## src/rtl/perm_frame_buffer.sv

```systemverilog
`default_nettype none
// ============================================================================
// Module   : perm_frame_buffer
// Purpose  : Collects 64-bit words from noc_intf's perm-write port into
//            WORDS-word frames and stores up to FRAMES complete frames in a
//            ring of register banks. Each committed frame is replayed to the
//            perm block, and dn_stopin backpressure is honoured. Partial
//            frames never leave the block. Protocol errors (orphan words,
//            aborted frames, pushes while stopped) are dropped and flagged.
// Ports    : clk, rst (async, active-low)
//            up_pushin/up_firstin/up_din -> word stream in
//            up_stopin                   <- registered upstream stall
//            dn_pushin/dn_firstin/dn_din <- registered word stream to perm
//            dn_stopin                   -> perm backpressure
//            frame_err                   <- one-cycle error pulse
//            frames_stored               <- committed, not fully sent frames
// Revision : 1.0 - initial release
// ============================================================================
module perm_frame_buffer #(
  parameter int WORDS  = 25,
  parameter int FRAMES = 2
) (
  input  logic                         clk,
  input  logic                         rst,
  input  logic                         up_pushin,
  input  logic                         up_firstin,
  input  logic [63:0]                  up_din,
  output logic                         up_stopin,
  output logic                         dn_pushin,
  output logic                         dn_firstin,
  output logic [63:0]                  dn_din,
  input  logic                         dn_stopin,
  output logic                         frame_err,
  output logic [$clog2(FRAMES+1)-1:0]  frames_stored
);

  localparam int CW = $clog2(FRAMES + 1);
  localparam int BW = (FRAMES > 1) ? $clog2(FRAMES) : 1;
  localparam int IW = (WORDS > 1) ? $clog2(WORDS) : 1;
  localparam logic [CW-1:0] FULL      = CW'(FRAMES);
  localparam logic [BW-1:0] LAST_BANK = BW'(FRAMES - 1);
  localparam logic [IW-1:0] LAST_IDX  = IW'(WORDS - 1);

  typedef enum logic {WR_IDLE = 1'b0, WR_FILL = 1'b1} wr_state_t;
  typedef enum logic {RD_IDLE = 1'b0, RD_SEND = 1'b1} rd_state_t;

  wr_state_t     wr_state;
  rd_state_t     rd_state;
  logic [BW-1:0] wbank, rbank;
  logic [IW-1:0] widx, ridx;
  logic [63:0]   mem [FRAMES][WORDS];

  logic          accept;
  logic          wr_en;
  logic [IW-1:0] wr_addr;
  logic          commit;
  logic          err;
  logic          issue;
  logic          rel;
  logic [CW-1:0] cnt_next;

  always_comb begin
    accept  = up_pushin & ~up_stopin;
    // A firstin word always restarts the current bank at word 0, which
    // covers both a fresh frame and an abort of a partial one.
    wr_en   = accept & ((wr_state == WR_FILL) | up_firstin);
    wr_addr = up_firstin ? '0 : widx;
    commit  = wr_en & ~up_firstin & (widx == LAST_IDX);
    err     = (up_pushin & up_stopin)
            | (accept & (wr_state == WR_IDLE) & ~up_firstin)
            | (accept & (wr_state == WR_FILL) &  up_firstin);

    // Issue straight from idle as soon as a frame is committed so word 0
    // reaches perm two cycles after the last upstream word.
    issue   = ~dn_stopin & ((rd_state == RD_SEND) | (frames_stored != '0));
    rel     = issue & (ridx == LAST_IDX);

    cnt_next = frames_stored;
    if (commit && !rel) begin
      cnt_next = frames_stored + CW'(1);
    end else if (rel && !commit) begin
      cnt_next = frames_stored - CW'(1);
    end
  end

  // Frame storage: contents are don't-care after reset, so no reset here.
  always_ff @(posedge clk) begin
    if (wr_en) begin
      mem[wbank][wr_addr] <= up_din;
    end
  end

  // Write side
  always_ff @(posedge clk or negedge rst) begin
    if (!rst) begin
      wr_state <= WR_IDLE;
      wbank    <= '0;
      widx     <= '0;
    end else if (wr_en) begin
      if (commit) begin
        wr_state <= WR_IDLE;
        widx     <= '0;
        wbank    <= (wbank == LAST_BANK) ? '0 : wbank + BW'(1);
      end else begin
        wr_state <= WR_FILL;
        widx     <= wr_addr + IW'(1);
      end
    end
  end

  // Read side, occupancy and status
  always_ff @(posedge clk or negedge rst) begin
    if (!rst) begin
      rd_state      <= RD_IDLE;
      rbank         <= '0;
      ridx          <= '0;
      dn_pushin     <= 1'b0;
      dn_firstin    <= 1'b0;
      dn_din        <= '0;
      frames_stored <= '0;
      up_stopin     <= 1'b0;
      frame_err     <= 1'b0;
    end else begin
      frames_stored <= cnt_next;
      up_stopin     <= (cnt_next == FULL);
      frame_err     <= err;
      rd_state      <= (cnt_next != '0) ? RD_SEND : RD_IDLE;
      if (issue) begin
        dn_pushin  <= 1'b1;
        dn_firstin <= (ridx == '0);
        dn_din     <= mem[rbank][ridx];
        if (rel) begin
          ridx  <= '0;
          rbank <= (rbank == LAST_BANK) ? '0 : rbank + BW'(1);
        end else begin
          ridx  <= ridx + IW'(1);
        end
      end else begin
        // dn_din holds its last value while stalled
        dn_pushin  <= 1'b0;
        dn_firstin <= 1'b0;
      end
    end
  end

endmodule
`default_nettype wire

```

## config.mk

```make
export PLATFORM = asap7
export DESIGN_NAME = perm_frame_buffer
export DESIGN_NICKNAME = d
export VERILOG_FILES = /design/src/rtl/perm_frame_buffer.sv
export SDC_FILE = /design/constraint.sdc
export NUM_CORES = 2
export LEC_CHECK = 0
export BUFFER_PORTS_ARGS = -buffer_cell BUFx4_ASAP7_75t_R
export CORE_MARGIN = 1.5
export CORE_UTILIZATION = 55
export CORNER = WC
export CTS_CLUSTER_SIZE = 24
export DETAILED_ROUTE_END_ITERATION = 8
export GPL_TIMING_DRIVEN = 0
export PLACE_DENSITY = 0.73
export SLEW_MARGIN = 15
export SYNTH_ARGS = -nofsm -noshare
export SYNTH_HDL_FRONTEND = slang
export SYNTH_SLANG_ARGS = --single-unit
export TNS_END_PERCENT = 5
```

## constraint.sdc

```tcl
# times in ps, capacitances in fF
create_clock -name clk -period 571 [get_ports clk]
set_input_delay 114.2 -clock clk [delete_from_list [all_inputs] [get_ports clk]]
set_output_delay 114.2 -clock clk [all_outputs]
set_load 1 [all_outputs]
```

==> impl_metrics.yaml <==
grt:
  overflow: 0
  track_usage_pct: 23.3
  grt_pass1_wl_um: 110000
  grt_pass1_vias: 133000
  grt_max_degree: 34
outcome:
  violations: "negative setup slack"
  outcome: "finished with violations"
setup_path:
  path_cells: "BUFx2, AND2x2, BUFx3, BUFx4f, AO22x1, OA33x2, AO21x2, AOI22x1"
  worst-setup-path-type: "reg -> reg"
  r2r_slack_ps: -55
  start_kind: "register"
  worstReg2RegEnd: "dn_din[31]"
  cp_top_family: "compound AO/OA/AOI/OAI gates"
  slowest_stage: "DFFASRHQNx1"
  worst_path_largest_cell_delay_ps: 86
  endpoint_kind: "register"
  crit_fanout: 10
  reg2regPathDepth: 8
  crit_arrival_ps: 770
  worst_ep_required_time_ps: 716
  crit_buf_inv: 3
  timing.rr.start: "ridx[1]"
route:
  highest_layer: "M7"
  dr_wl_m4_um: 18600
  wl_m3_um: 38400
  drc: 0
  wl_um: 86000
  wl_per_cell_um: 4.98
  drt-m2-wl_um: 23400
  dr_total_vias: 169000
  vias_per_cell: 9.78
  drtPass1Iterations: 6
  drtIter0Drc: 4359
  ant_nets: 0
logic_synthesis:
  ys_types: 42
  ys.flop_type: "DFFHQNx1"
  yosys_warnings: 1
  synth_compound_area_share_pct: 27.1
  async_flop_share_pct: 2.56
  yosys.area_share.xor_xnor_pct: 0.0683
  ys_seq_elements: 3284
  synth_comb_area_leader: "compound AO/OA/AOI/OAI gates"
  synth_area_mm2: 0.00211
  yosys.area_share.adder_pct: 0
  ys_seq_area_share_pct: 45.7
  yosys.area_share.simple_pct: 20.8
  syn_inst: 16000
  synth.avg_cell_area_um2: 0.132
pwr:
  finalPower_mw: 15.3
  p_clk_share_pct: 33.0
  p_comb_share_pct: 20.8
  p_switching_mw: 4.12
  power_density_mw_per_mm2: 6730
  ir_drop_mv: 3.48
  internal_power_mw: 11.1
  leakagePower_nw: 32600
  sequentialPowerShare_pct: 46.3
  switching_share_pct: 27.0
sta:
  rsz0062_at_grt: "yes"
  max_freq_mhz: 1600
  finalSetupViolCount: 1867
  timing.final.crit_period_ps: 626
  worst_pin_slew_ps: 272
  finClkSkew_ps: 23.5
  hold_slack_ps: 23.1
  relSlewSlack_pct: 14.9
  min_period_over_period_pct: 110
  finalMaxSlewViolations: 0
  finalWorstSetupSlack_ps: -54.6
  finalHoldViolations: 0
clock_tree:
  clock_latency_ps: 185
  htree_levels: 4
  cts_buffers: 184
  cts_tree: "built"
  clock_sinks: 3284
  cts-root-buf: "BUFx16f"
  clk_pin_slew_ps: 23
  cts_buffer_depth: 4
layout:
  antenna_cells: 0
  utilization_pct: 59.3
  drive_gt1_share_pct: 25.8
  syn2layout_area_growth_pct: 7.55
  fin_nets: 16500
  fillers: 20100
floorplanning:
  core_mm2: 0.00383
  die_h_um: 65.0
  io_pins: 139
  num_rows: 229
  die_width_um: 65.0
  initial_core_util_pct: 55.2
  fp.dieArea_mm2: 0.00422
placement:
  port_buffers: 73
  place_congestion: 0.736
  post-place-ws_ps: -162
  hpwl_um: 63300
worst_hold_path:
  hold_start: "up_firstin"
  worstHoldEndpoint: "widx[0]"
  hold_path_class: "in -> reg"
  min_delay_path_depth: 5
flow_run:
  maxCapViolations: 0
-- cell usage in the layout (no fill, tap or decap), drive strengths merged, types with 24 or more instances in the layout --
cell type | netlist | final
NOR2 | 3214 | 3214
DFFHQN | 3200 | 3200
AOI22 | 62 | 62
OA21 | 135 | 135
AO21 | 4963 | 4963
BUF | 1622 | 2085
AND2 | 1642 | 1642
AO31 | 28 | 28
DFFASRHQN | 84 | 84
OR3 | 70 | 70
OA211 | 31 | 31
TIEHI | 1 | 84
AO222 | 128 | 128
OR2 | 36 | 36
AO22 | 512 | 512
INV | 90 | 127
AND3 | 24 | 24
OA33 | 96 | 96
-- tightest hold or removal path, cell delays in order --
cell and delay [ps]:
BUFx2 24, BUFx6f 29, INVx3 17, AO21x1 31
OAI22x1 14
-- power groups by stage --
stage	Combinational, mW	Clock [mW]	Sequential [mW]
after floorplan	2.20	0	7.17
after CTS	3.04	4.95	7.06
after global routing	3.19	5.10	7.10
after detailed placement	2.97	0	7.23
after global placement	2.96	0	7.23
final	3.18	5.04	7.07
-- repair_timing --
action	4_1_cts	5_1_grt
hold endpoints to repair	3009	0
resized for setup	727	97
cloned	5	0
endpoints found under the setup margin	2314	1931
pin swaps	7	13
hold buffers	79	0
setup buffers	6	0
-- worst max path at each step --
stage	endpoint	startpoint	slack, ps	depth (start not counted)
after floorplan	mem[1][1229]	up_firstin	81	8
after global placement	dn_din[28]	ridx[0]	-165	9
after detailed placement	dn_din[28]	ridx[0]	-162	9
after CTS	dn_din[29]	rbank	-21	10
after global routing	dn_din[25]	rbank	-42	10
final	dn_din[31]	ridx[1]	-55	8
-- Yosys cell counts (2+ instances only) --
| cell | count | area [um2] |
|---|---|---|
| AO21x1 | 4963 | 434 |
| NOR2x1 | 3213 | 281 |
| DFFHQNx1 | 3200 | 933 |
| AND2x2 | 1642 | 144 |
| BUFx2 | 1259 | 91.8 |
| AO22x1 | 512 | 67.2 |
| BUFx3 | 243 | 21.3 |
| OA21x2 | 135 | 13.8 |
| AO222x2 | 128 | 22.4 |
| OA33x2 | 96 | 14.0 |
| INVx1 | 85 | 3.72 |
| DFFASRHQNx1 | 84 | 31.8 |
| BUFx6f | 76 | 11.1 |
| OR3x1 | 70 | 6.12 |
| AOI22x1 | 62 | 9.04 |
| BUFx4f | 42 | 4.90 |
| OR2x2 | 36 | 3.15 |
| OA211x2 | 31 | 3.62 |
| AO31x2 | 28 | 6.53 |
| AND3x1 | 24 | 2.10 |
| NAND2x1 | 16 | 1.40 |
| XNOR2x2 | 8 | 1.28 |
| OR4x1 | 7 | 0.714 |
| AO221x1 | 5 | 0.729 |
| AND4x1 | 4 | 0.408 |
| AOI21x1 | 4 | 0.467 |
| INVx2 | 3 | 0.175 |
| OAI21x1 | 3 | 0.350 |
| AO32x1 | 2 | 0.233 |
| AOI211x1 | 2 | 0.350 |
| INVx3 | 2 | 0.146 |
| NAND3x1 | 2 | 0.321 |
| OAI22x1 | 2 | 0.292 |
-- flip-flops by register name, summed over array words and instances, names as in the netlist, 2 cells and up --
signal         flops
mem             3200
dn_din            64
ridx               5
widx               5
frames_stored      2
-- metal layers --
| metal | vias to the layer above | track usage, % |
|---|---|---|
| M1 | 54600 | - |
| M2 | 91800 | 46.5 |
| M3 | 19400 | 44.7 |
| M4 | 2800 | 15.4 |
| M5 | 294 | 8.41 |
| M6 | 4 | 0.244 |
| M7 | - | 0 |
-- logic make-up (layout without fill, tap and decap cells) --
| logic type | after synthesis | in the layout |
|---|---|---|
| buf+inv | 1712 | 2216 |
| other cells | 1 | 84 |
| flops | 3284 | 3284 |
| xor+xnor | 9 | 9 |
| compound gates | 5974 | 5974 |
| simple gates | 5018 | 5018 |
-- cell type report --
class                   instances  area (um2)  area share, %
multi-input cells           11000        1020           44.7
flip-flops and latches       3284         965           42.5
plain buffers                1622         146           6.43
clock buffers                 298        98.3           4.33
well taps                     689        20.1          0.884
repair buffers                165        15.0          0.662
clock inverters                41        4.46          0.196
inverters                      90        4.23          0.186
tie cells                      84        3.67          0.162
-- per-stage QoR --
step                instance area, um2  instances  TNS [ps]
detailed placement                2140      16800    -76258
finish                            2270      17300    -24751
global route                      2270      17300    -16101
CTS                               2270      17300     -1504
floorplan                         2120      16100         0
global placement                  2140      16800    -71988
No activity file was read; power rests on OpenSTA's default activity.
